==> config.mk <==
export PLATFORM = ihp-sg13g2
export DESIGN_NAME = muxn_pipe
export DESIGN_NICKNAME = d
export VERILOG_FILES = /design/src/rtl/datapath_pkg.sv /design/src/rtl/muxn_comb.sv /design/src/rtl/muxn_pipe.sv
export SDC_FILE = /design/constraint.sdc
export NUM_CORES = 1
export LEC_CHECK = 0
export ABC_AREA = 1
export BUFFER_PORTS_ARGS = -buffer_cell sg13g2_buf_2
export CAP_MARGIN = 40
export CORE_AREA = 18 18 240 177
export DETAILED_ROUTE_END_ITERATION = 8
export DIE_AREA = 0 0 258 195
export PLACE_DENSITY = 0.55
export SLEW_MARGIN = 10
export SYNTH_ARGS = -nofsm -noshare
export SYNTH_HDL_FRONTEND = slang
export SYNTH_SLANG_ARGS = --single-unit
==> constraint.sdc <==
create_clock -name clk -period 1.35 [get_ports clk]
set_input_delay 0.135 -clock clk [delete_from_list [all_inputs] [get_ports clk]]
set_output_delay 0.135 -clock clk [all_outputs]
set_load 0.02 [all_outputs]
==> src/rtl/datapath_pkg.sv <==
// Shared datapath types: occupancy states for pipelined select stages,
// writeback-source select encodings, and the selector fan-in limit.
package datapath_pkg;

  typedef enum logic [1:0] {
    EMPTY = 2'd0,
    ONE   = 2'd1,
    TWO   = 2'd2
  } occ_state_e;

  typedef enum logic [1:0] {
    WB_ALU = 2'd0,
    WB_MEM = 2'd1,
    WB_PC4 = 2'd2
  } wb_sel_e;

  localparam int unsigned MUXN_MAX_N = 16;

endpackage

==> src/rtl/muxn_comb.sv <==
// Combinational N-way WIDTH-bit selector; any select value without a
// matching input falls back to input 0.
module muxn_comb #(
  parameter  int unsigned WIDTH = 32,
  parameter  int unsigned N     = 3,
  localparam int unsigned SEL_W = $clog2(N)
) (
  input  logic [N*WIDTH-1:0] d,
  input  logic [SEL_W-1:0]   sel,
  output logic [WIDTH-1:0]   y
);

  always_comb begin
    y = d[0 +: WIDTH];
    for (int unsigned i = 1; i < N; i++) begin
      if (sel == SEL_W'(i)) y = d[i*WIDTH +: WIDTH];
    end
  end

endmodule

==> src/rtl/muxn_pipe.sv <==
// Pipelined N-way select stage with valid/ready handshake and a 2-entry skid
// buffer. Define MUXN_SEL_CHECK_EN to build the sticky out-of-range sel_err flag.
module muxn_pipe
  import datapath_pkg::*;
#(
  parameter  int unsigned WIDTH = 32,
  parameter  int unsigned N     = 3,
  localparam int unsigned SEL_W = $clog2(N)
) (
  input  logic               clk,
  input  logic               rst_n,
  input  logic               in_valid,
  output logic               in_ready,
  input  logic [N*WIDTH-1:0] d,
  input  logic [SEL_W-1:0]   sel,
  output logic               out_valid,
  input  logic               out_ready,
  output logic [WIDTH-1:0]   y,
  output logic               sel_err
);

  occ_state_e       state_q, state_d;
  logic [WIDTH-1:0] main_q, main_d;
  logic [WIDTH-1:0] skid_q, skid_d;
  logic [WIDTH-1:0] sel_value;
  logic             in_xfer, out_xfer;

  muxn_comb #(
    .WIDTH (WIDTH),
    .N     (N)
  ) u_sel (
    .d   (d),
    .sel (sel),
    .y   (sel_value)
  );

  // in_ready is a function of occupancy only, so no combinational path from out_ready
  assign in_ready  = rst_n && (state_q != TWO);
  assign out_valid = (state_q != EMPTY);
  assign y         = main_q;
  assign in_xfer   = in_valid && in_ready;
  assign out_xfer  = out_valid && out_ready;

  always_comb begin
    state_d = state_q;
    main_d  = main_q;
    skid_d  = skid_q;
    unique case (state_q)
      EMPTY: begin
        if (in_xfer) begin
          main_d  = sel_value;
          state_d = ONE;
        end
      end
      ONE: begin
        if (in_xfer && out_xfer) begin
          main_d = sel_value;
        end else if (in_xfer) begin
          skid_d  = sel_value;
          state_d = TWO;
        end else if (out_xfer) begin
          state_d = EMPTY;
        end
      end
      TWO: begin
        if (out_xfer) begin
          main_d  = skid_q;
          state_d = ONE;
        end
      end
      default: state_d = EMPTY;
    endcase
  end

  always_ff @(posedge clk) begin
    if (!rst_n) begin
      state_q <= EMPTY;
      main_q  <= '0;
      skid_q  <= '0;
    end else begin
      state_q <= state_d;
      main_q  <= main_d;
      skid_q  <= skid_d;
    end
  end

`ifdef MUXN_SEL_CHECK_EN
  logic sel_err_q, sel_err_d;
  logic sel_oor;

  assign sel_oor = (32'(sel) >= N);

  always_comb begin
    sel_err_d = sel_err_q || (in_xfer && sel_oor);
  end

  always_ff @(posedge clk) begin
    if (!rst_n) sel_err_q <= 1'b0;
    else        sel_err_q <= sel_err_d;
  end

  assign sel_err = sel_err_q;

`ifndef SYNTHESIS
  always_ff @(posedge clk) begin
    if (rst_n && in_xfer)
      assert (!sel_oor)
      else $warning("muxn_pipe: out-of-range select %0d accepted (N=%0d)", sel, N);
  end
`endif
`else
  assign sel_err = 1'b0;
`endif

endmodule

[Yosys cells after proc, flatten, opt, wreduce, memory -nomap -nowiden]
Cells that the tools add are included.
Operators by class
  equality and inequality tests: 10
  multiplexer cells: 12
  bitwise operators: 1
  reductions and logical operators: 10
Operators with widths (number)
  32-bit 2-to-1 mux: 5
  32-bit one-hot mux with 3 select lines: 1
  2-bit 2-to-1 mux: 5
  2-bit inequality test (second input constant): 5
  4-bit AND reduction: 2
  2-bit one-hot mux with 3 select lines: 1
  2-bit by 1-bit equality test with 1-bit output (second input constant): 2
  2-bit equality test (second input constant): 2
  1-bit logical AND: 4
  3-bit inequality test (second input constant): 1
  3-bit AND reduction: 1
  3-bit nonzero test: 1
  2-bit zero test: 1
  2-bit nonzero test: 1
  1-bit NOT: 1
Storage, ports and cells
  register bits: 66
  output and inout bits: 35
  word-level logic and storage cells: 36

[Longest topological paths before layout]
Gate-level depths: netlist of the first run.
  word-level depth: 6
  mapped depth: 11
  depth with buffers taken out: 9

[Hierarchy]
Synthesis of the first run repeated with hierarchy kept, for this count alone.
Second synthesis, totals
  cells, all modules: 618
  area total of the unflattened synthesis: 8188.4 um2
Modules (own cells, without submodules)
  muxn_pipe: times used 1, cells each 406, area an instance 6038.3 um2
  muxn_comb: times used 1, cells each 212, area an instance 2150.1 um2

[Worst setup path before layout of the first run]
Ideal clock, no wire load.
  path kind: flip-flop to flip-flop
  start: register state_q[0]
  end: register skid_q[10]
  library setup time: 119 ps
  arrival: 868 ps
  required time: 1231 ps
  path slack: 363 ps
  stages on the path, launching flop included: 10
  period minus slack after synthesis: 987 ps
  cells stage by stage: dfrbpq_1 > inv_4 > nand2_2 > nand3_1 > nor3_2 > buf_8 > inv_8 > buf_8 > a21oi_2 > nor2_1
On the way
  cells in the longest elaborated chain, start to end: 6
  elaborated cells on any way between the ends: 9
  those cells by class: eq/ne: 2; bitwise: 1; reduce/logical: 6
RTL lines
  from (decl): RTL line muxn_pipe.sv:22  | occ_state_e state_q, state_d;
  from (signal assigned): RTL line muxn_pipe.sv:81  | state_q <= state_d;
  2-bit inequality test: RTL line muxn_pipe.sv:38  | assign in_ready = rst_n && (state_q != TWO);
  1-bit logical AND: RTL line muxn_pipe.sv:38
  1-bit logical AND: RTL line muxn_pipe.sv:41  | assign in_xfer = in_valid && in_ready;
  1-bit logical AND: RTL line muxn_pipe.sv:56  | if (in_xfer && out_xfer) begin
  1-bit NOT (no line)
  3-bit AND reduction (no line) (*)
  to (signal assigned): RTL line muxn_pipe.sv:83  | skid_q <= skid_d;
  to (decl): RTL line muxn_pipe.sv:24  | logic [WIDTH-1:0] skid_q, skid_d;
Every way passes the cells marked *; elsewhere a longest branch is shown, timed or not.
A chain may end at the register's enable or synchronous reset.

[Worst setup path in the final report of the first run]
  start: register state_q[1]
  end: output in_ready
On the way
  cells in the longest elaborated chain, start to end: 2
RTL lines
  2-bit inequality test: RTL line muxn_pipe.sv:38
  1-bit logical AND: RTL line muxn_pipe.sv:38
  to (decl): RTL line muxn_pipe.sv:13  | output logic in_ready,
Every way passes these cells.

==> impl_metrics.tcl, run 1 <==
set metrics [dict create \
    busiest_layer "Metal2" \
    synth-xor-area-share 0.00171 \
    p_per_area_nw_per_um2 558 \
    grt_usage 0.0575 \
    regArea_um2 3230 \
    synth_area_leader_cell "dfrbpq_1" \
    path_clk_slew_ps 30 \
    metal4_usage 0 \
    antenna_found_initial 0 \
    setup_viol 0 \
    cp.arrival_ps 1110 \
    yosysUniqueCellTypes 26 \
    die_w_um 258 \
    max_freq_mhz 803 \
    synthSimpleGateAreaFrac 0.447 \
    setup_ws_ps 105 \
    start_util 0.247 \
    dr.pass1.iters 4 \
    grt_use_metal3 0.106 \
    maxSlewViolCount 0 \
    cp-start-kind "flip-flop" \
    postSynthAreaPerCell_um2 14.3 \
    violations "max-fanout violations" \
    dieArea_um2 50300 \
    rows 41 \
    syn_area_um2 8500 \
    worstPathRequired_ps 1220 \
    grt_pass1_wl_um 32200 \
    synth_common_cells "97 x nand3_1, 74 x nand2_1, 66 x dfrbpq_1" \
    drv_fanout 1 \
    die_y_um 195 \
    area_growth_pct 30.3 \
    status "complete, but fails checks" \
    p_leak_nw 1510 \
    drtAntennaViolNets 0 \
    nets 941 \
    synth_comb_area_leader "simple AND/OR/NAND/NOR gates" \
    grt_overflow 0 \
    antenna_cells 0 \
    min_period_ps 1240 \
    post-route-drc-count 0 \
    n_tap_cell 0 \
    grt_pass1_vias 4698 \
    gp_congestion 0.569 \
    end_kind "output port" \
    routed_wl_um 21800 \
    yosysTopAreaCellShare 0.380 \
    ys.flop_type "dfrbpq_1" \
    cts_buffer_depth 2 \
    cts_tree "built" \
    grt_max_degree 17 \
    ys_seq_area_frac 0.380 \
    vdd_ir_drop_max_v 0.0128 \
    synth.most_common_cell "nand3_1" \
    ys_warn_count 1 \
    core-area_um2 34400 \
    worst_slew_pin_slew_ps 256 \
    insertion_delay_ps 300 \
    viasPerCell 4.98 \
    multi_input_area_um2 4580 \
    tns_ps 0 \
    placed_cell_area_um2 10200 \
    portBuffers 135 \
    gr-usage-metal2 0.125 \
    synth_area_leaders "dfrbpq_1 38%, nand3_1 10%, nand2_2 8.1%" \
    hold_viol_final 0 \
    vias 4234 \
    synth_mux_area_frac 0 \
    ioPinCount 137 \
    ys_ff_latch 66 \
    cp_max_fo 8 \
    fillCellCount 2340 \
    fin_area_um2 11100 \
    rsz0062_at_grt "false" \
    skew_ps 12.6 \
    wl_per_cell_um 25.7 \
    clkSinkCount 66 \
    min_period_over_period 0.922 \
    holdCritPathClass "input pin to flip-flop" \
    worstSetupPathType "flip-flop to output port" \
    h-tree-depth 4 \
    pre_cts_ws_ps 10.3 \
    dp_hpwl_um 17900 \
    syn_inst 593 \
    slew_headroom 0.898 \
    holdBufCountCts 0 \
    numCtsBuffers 17 \
    drive_gt1_frac 0.400 \
    drt-initial-drc-count 120 \
    drv_cap 0 \
    clockRootBuffer "buf_8" \
    synth_compound_area_frac 0.0890 \
]
where the power goes:
part | switching [mW] | internal (mW)
Clock | 0.762 | 1.80
Sequential | 0.0268 | 2.77
Combinational | 0.431 | 0.390
registers in the layout, indices dropped and copies added (netlist names):
name and count:
skid_q 32, y 32, state_q 2
placed cells by master, fill, tap and decap left out:
cell type	n
inv_2	3
xnor2_1	1
nor3_2	1
buf_2	150
tiehi	66
buf_16	16
a21oi_2	29
nor2_1	64
tielo	1
a21oi_1	5
inv_4	2
nor2_2	5
nand2_1	74
nand3_1	97
dfrbpq_1	66
nand2_2	63
nor2b_2	31
o21ai_1	32
buf_1	50
buf_4	4
inv_8	1
inv_1	18
nand2b_1	34
nand2b_2	30
nor2b_1	2
nand4_1	1
buf_8	5
cells by family (layout without fill, tap and decap cells):
family	after synthesis	count (layout)
and+or+nand+nor	402	402
AOI/OAI and AO/OA	66	66
DFF	66	66
buffers and inverters	56	249
other	2	67
xor gates and xnor gates	1	1
stage by stage:
stage | utilization | hold slack [ps] | cells | total power [mW]
final | 0.322 | 127 | 851 | 6.18
after detailed placement | 0.297 | 326 | 819 | 3.64
after global placement | 0.297 | 324 | 818 | 3.64
after floorplan | - | 299 | 658 | 3.37
after CTS | 0.321 | 107 | 850 | 6.24
after global routing | 0.322 | 102 | 851 | 6.41
cell type report:
cell class,count,share of cell area
flip-flops and latches,66,0.292
clock inverters,14,0.00688
clock buffers,17,0.0676
repair buffers,208,0.169
multi-input cells,469,0.413
tie cells,67,0.0439
inverters,10,0.00753
worst max-delay path, cell delays in order (launching register included):
cell,delay (ps)
dfrbpq_1,210
inv_2,50
nor2_1,80
buf_2,150
buf_2,160
nor2_1,70
buf_2,110
worst paths after layout:
| kind | start | to | slack, ps | cells after the start |
|---|---|---|---|---|
| setup / recovery | state_q[1]$_SDFFE_PN0P_ | in_ready | 110 | 6 |
| hold / removal | d[83] | skid_q[19]$_SDFFE_PN0P_ | 130 | 4 |
| setup reg to reg | state_q[0]$_SDFFE_PN0P_ | skid_q[1]$_SDFFE_PN0P_ | 140 | 9 |
| hold reg to reg | skid_q[5]$_SDFFE_PN0P_ | skid_q[5]$_SDFFE_PN0P_ | 330 | 2 |
metal layers:
metal	routed length [um]	up-vias
Metal2	10800	1795
Metal3	10900	36
Metal5	9	-
Metal4	80	2
Metal1	-	2401
repair_timing:
action                                  CTS  global route
setup buffers                             0             1
gates resized for setup                   1             3
gates cloned                              0             0
endpoints found under the setup margin    1             5
pin swaps                                 0             1
Power figures use the tool's default switching activity.
==> inputs of run 2 (changes only) <==
--- a/config.mk
+++ b/config.mk
@@ -8,10 +8,10 @@
 export ABC_AREA = 1
 export BUFFER_PORTS_ARGS = -buffer_cell sg13g2_buf_2
 export CAP_MARGIN = 40
-export CORE_AREA = 18 18 240 177
+export CORE_AREA = 18 18 194 144
 export DETAILED_ROUTE_END_ITERATION = 8
-export DIE_AREA = 0 0 258 195
-export PLACE_DENSITY = 0.55
+export DIE_AREA = 0 0 212 162
+export PLACE_DENSITY = 0.74
 export SLEW_MARGIN = 10
 export SYNTH_ARGS = -nofsm -noshare
 export SYNTH_HDL_FRONTEND = slang
==> run 2 against run 1 <==
  * The run still ends with max-fanout violations unresolved
  * Highest routed layer unchanged
  * Design area decreased by 1.0%
  * Global-route usage is 2.3 points higher
  * Wire length is 7.4% lower
  * Largest power group unchanged
  * Combinational power down 2%
  * Clock-buffer cell count unchanged
  * Via count grew 3.5%
  * Maximum frequency up 0.48%
  * Hold slack lost 53 ps
  * Power shrank 0.67%
  * Die area down 32%
==> impl_metrics.tcl, run 2 (synthesized netlist as in run 1, its figures left out) <==
set metrics [dict create \
    violations "max-fanout violations" \
    grt_pass1_wl_um 31300 \
    post-route-drc-count 0 \
    die_w_um 212 \
    nets 933 \
    holdCritStartpoint "rst_n" \
    hold_viol_final 0 \
    cts_setup_buffers 0 \
    vdd_ir_drop_max_v 0.0118 \
    dr.pass1.iters 4 \
    p_leak_nw 744 \
    start_util 0.388 \
    min_period_over_period 0.918 \
    fillCellCount 1353 \
    rsz0062_at_grt "false" \
    grt_overflow 0 \
    p_per_area_nw_per_um2 560 \
    stdcell_count 843 \
    drtAntennaViolNets 0 \
    placed_cells 812 \
    crit_slowest_cell "dfrbpq_1" \
    fin_area_um2 11000 \
    grt_pass1_vias 4793 \
    n_tap_cell 0 \
    min_to "y[10]$_SDFFE_PN0P_" \
    wl_per_cell_um 24.0 \
    end_kind "flip-flop" \
    status "complete, but fails checks" \
    h-tree-depth 4 \
    setup_viol 0 \
    die_y_um 162 \
    rows 33 \
    cpPeakStageDelay_ps 210 \
    area_growth_pct 29.0 \
    rr_endpoint "skid_q[25]$_SDFFE_PN0P_" \
    layout_common_cells "150 x buf_2, 97 x nand3_1, 74 x nand2_1" \
    pwr-share-clk 0.414 \
    insertion_delay_ps 290 \
    min_period_ps 1240 \
    antenna_found_initial 0 \
    placed_cell_area_um2 10100 \
    max_freq_mhz 807 \
    drv_cap 0 \
    maxSlewViolCount 0 \
    drive_gt1_frac 0.399 \
    dieArea_um2 34300 \
    rrSetupSlack_ps 110 \
    dp_hpwl_um 16500 \
    setup_ws_ps 111 \
    p_seq_frac 0.455 \
    cp.arrival_ps 1410 \
    worstPathRequired_ps 1520 \
    pre_cts_ws_ps 70.1 \
    gp_congestion 0.582 \
    critPathTopFamily "buffers and inverters" \
    drv_fanout 1 \
    cp-start-kind "flip-flop" \
    path_clk_slew_ps 30 \
    final_core_util 0.500 \
    sw_frac_of_total 0.194 \
    drt-initial-drc-count 199 \
    reg2reg_depth 8 \
    vias 4381 \
    grt_max_degree 17 \
    p_sw_mw 1.19 \
    grt_usage 0.0801 \
    viasPerCell 5.20 \
    crit_buf_inv 3 \
    mostFrequentLayoutCell "buf_2" \
    cp_max_fo 7 \
    holdBufCountCts 0 \
    worstPathCellList "inv_4, nand2_2, nand3_1, nor3_2, buf_2, buf_1, o21ai_1, nor2_1" \
    tns_ps 0 \
    worst_slew_pin_slew_ps 262 \
    core-area_um2 21900 \
    r2r_start "state_q[0]$_SDFFE_PN0P_" \
    clkSinkCount 66 \
    numCtsBuffers 17 \
    ioPinCount 137 \
    comb_power_share 0.131 \
    cts_tree "built" \
    hold_depth 3 \
    cts_resized 0 \
    holdCritPathClass "input pin to flip-flop" \
    power.internal_mw 4.95 \
    antenna_cells 0 \
    cts_buffer_depth 2 \
    worstSetupPathType "flip-flop to flip-flop" \
    routed_wl_um 20200 \
    portBuffers 135 \
    skew_ps 6.83 \
    clockRootBuffer "buf_8" \
    slew_headroom 0.895 \
]
[run 2: cell types whose count changed in the layout (fill, tap and decap cells not counted), sizes merged]
| cell | before | now |
|---|---|---|
| buf | 225 | 217 |
[run 2: metal layers]
metal | GRT usage | wire length [um] | up-vias
Metal1 | - | - | 2390
Metal2 | 0.184 | 10100 | 1927
Metal3 | 0.141 | 9810 | 62
Metal4 | 0 | 284 | 2
Metal5 | 0 | 28 | -
[run 2: worst max path at each step]
stage,from,end,slack [ps],cells past startpoint
floorplan,state_q[0]$_SDFFE_PN0P_,skid_q[10]$_SDFFE_PN0P_,360,9
global placement,sel[1],y[25]$_SDFFE_PN0P_,80,9
detailed placement,sel[1],y[5]$_SDFFE_PN0P_,70,9
CTS,state_q[0]$_SDFFE_PN0P_,y[30]$_SDFFE_PN0P_,90,10
global route,state_q[0]$_SDFFE_PN0P_,y[5]$_SDFFE_PN0P_,0.06,9
finish,state_q[0]$_SDFFE_PN0P_,skid_q[25]$_SDFFE_PN0P_,110,8
[run 2: cell type report]
| class | count | area, um^2 | share of cell area |
|---|---|---|---|
| Multi-Input combinational cell | 469 | 4580 | 0.417 |
| Sequential cell | 66 | 3230 | 0.295 |
| Timing Repair Buffer | 200 | 1760 | 0.161 |
| Clock buffer | 17 | 749 | 0.0683 |
| Tie cell | 67 | 486 | 0.0443 |
| Inverter | 10 | 83.5 | 0.00761 |
| Clock inverter | 14 | 76.2 | 0.00695 |
[run 2: through the flow]
step | power, mW | hold slack (ps)
final | 6.14 | 74.2
after detailed placement | 3.62 | 321
after CTS | 6.19 | 63.0
after global routing | 6.36 | 64.2
after global placement | 3.61 | 317
after floorplan | 3.37 | 299
[run 2: power by group through the flow]
| stage | Combinational (mW) | Clock (mW) | Sequential (mW) |
|---|---|---|---|
| after floorplan | 0.512 | 0 | 2.85 |
| after global placement | 0.793 | 0 | 2.82 |
| after detailed placement | 0.801 | 0 | 2.82 |
| after CTS | 0.803 | 2.59 | 2.80 |
| after global routing | 0.878 | 2.68 | 2.80 |
| final | 0.802 | 2.54 | 2.80 |
[run 2: worst min-delay path, stage by stage]
cell and delay (ps):
buf_2 110, nand2_2 50, nor2_1 30
==> inputs of run 3 (changes only) <==
--- a/config.mk
+++ b/config.mk
@@ -8,9 +8,9 @@
 export ABC_AREA = 1
 export BUFFER_PORTS_ARGS = -buffer_cell sg13g2_buf_2
 export CAP_MARGIN = 40
-export CORE_AREA = 18 18 194 144
+export CORE_AREA = 18 18 165 168
 export DETAILED_ROUTE_END_ITERATION = 8
-export DIE_AREA = 0 0 212 162
+export DIE_AREA = 0 0 183 186
 export PLACE_DENSITY = 0.74
 export SLEW_MARGIN = 10
 export SYNTH_ARGS = -nofsm -noshare
==> run 3 against run 2 <==
  * Power is 0.32% higher
  * Largest cell class unchanged
  * Critical path type unchanged
  * Clock skew is 3.3 ps lower
  * Largest power group unchanged
  * Sequential share of layout area is 0.25 points lower
  * Non-clock buffer count is 2 higher
  * Critical path depth stayed put
  * The flow still finishes with violations (max-fanout violations)
  * Design area is 0.86% higher
  * Maximum frequency is 0.83% higher
==> impl_metrics.tcl, run 3 (synthesized netlist as in run 1, its figures left out) <==
set metrics [dict create \
    placed_cell_area_um2 10200 \
    holdCritPathClass "input pin to flip-flop" \
    cp.arrival_ps 1400 \
    n_tap_cell 0 \
    viasPerCell 5.20 \
    worst_slew_pin_slew_ps 261 \
    ioPinCount 137 \
    skew_ps 3.55 \
    path_clk_slew_ps 30 \
    antenna_cells 0 \
    min_period_ps 1230 \
    cp-start-kind "flip-flop" \
    area_growth_pct 30.1 \
    start_util 0.394 \
    nets 935 \
    drtAntennaViolNets 0 \
    die_w_um 183 \
    dieArea_um2 34000 \
    routed_wl_um 20200 \
    dp_hpwl_um 16400 \
    grt_max_degree 17 \
    wl_per_cell_um 23.9 \
    drt-initial-drc-count 243 \
    vias 4398 \
    holdBufCountCts 0 \
    cpPeakStageDelay_ps 210 \
    antenna_found_initial 0 \
    gp_congestion 0.509 \
    violations "max-fanout violations" \
    portBuffers 135 \
    setup_viol 0 \
    grt_pass1_wl_um 30700 \
    dr.pass1.iters 4 \
    insertion_delay_ps 290 \
    worstSetupPathType "flip-flop to flip-flop" \
    vdd_ir_drop_max_v 0.0125 \
    cts_tree "built" \
    worstPathRequired_ps 1520 \
    p_leak_nw 727 \
    cp_max_fo 8 \
    drv_fanout 1 \
    tns_ps 0 \
    grt_overflow 0 \
    rows 39 \
    mostFrequentLayoutCell "buf_2" \
    end_kind "flip-flop" \
    worstPathCellList "inv_4, nand2_2, nand3_1, nor3_2, buf_1, buf_2, o21ai_1, nor2_1" \
    slew_headroom 0.896 \
    core-area_um2 21600 \
    clkSinkCount 66 \
    drive_gt1_frac 0.396 \
    max_freq_mhz 814 \
    cts_buffer_depth 2 \
    grt_pass1_vias 4630 \
    hold_viol_final 0 \
    status "complete, but fails checks" \
    crit_slowest_cell "dfrbpq_1" \
    maxSlewViolCount 0 \
    h-tree-depth 4 \
    rsz0062_at_grt "false" \
    post-route-drc-count 0 \
    min_period_over_period 0.910 \
    drv_cap 0 \
    numCtsBuffers 17 \
    layout_common_cells "144 x buf_2, 97 x nand3_1, 74 x nand2_1" \
    p_per_area_nw_per_um2 557 \
    fin_area_um2 11100 \
    die_y_um 186 \
    clockRootBuffer "buf_8" \
    grt_usage 0.0813 \
]
[run 3: worst paths after layout]
kind                                 from                       to  slack (ps)  cells after the start
setup / recovery  state_q[0]$_SDFFE_PN0P_   skid_q[5]$_SDFFE_PN0P_         120                      8
hold / removal                  out_ready  state_q[1]$_SDFFE_PN0P_         110                      4
setup reg to reg  state_q[0]$_SDFFE_PN0P_   skid_q[5]$_SDFFE_PN0P_         120                      8
hold reg to reg   skid_q[27]$_SDFFE_PN0P_  skid_q[27]$_SDFFE_PN0P_         330                      2
[run 3: layer usage]
| metal | wire length [um] | share of wire | GRT usage |
|---|---|---|---|
| Metal2 | 11000 | 0.55 | 0.210 |
| Metal3 | 8510 | 0.42 | 0.125 |
| Metal4 | 662 | 0.033 | 0.000674 |
| Metal5 | 0 | 0 | 0 |
[run 3: area by class of cell]
cell class	count	area, um^2
inverter	10	83.5
clock inverter	14	76.2
fill	1306	10500
clock buffer	17	749
multi-input combinational	469	4580
timing repair buffer	202	1860
sequential	66	3230
tie	67	486
[run 3: report_power, final]
group | switching, mW | internal (mW)
Sequential | 0.0286 | 2.77
Combinational | 0.421 | 0.396
Clock | 0.745 | 1.80
Total | 1.19 | 4.96
[run 3: what timing repair did]
action                     in CTS  in global routing
resized for setup               0                  1
setup endpoints to repair       0                  5
setup buffers                   0                  0
[run 3: stage by stage]
step	hold slack, ps	utilization	setup slack [ps]	power [mW]	instances
finish	114	0.512	122	6.16	845
global route	122	0.512	12.0	6.37	845
global placement	322	0.474	99.0	3.62	814
detailed placement	323	0.474	85.9	3.63	814
floorplan	299	-	363	3.37	658
CTS	104	0.512	97.0	6.20	845
[run 3: critical path, delay by kind of cell, from the launching register on]
family                 cells  cell delay [ps]
buffers and inverters      3              390
flip-flops                 1              210
AO/OA/AOI/OAI              1               80
AND/OR/NAND/NOR            4              420
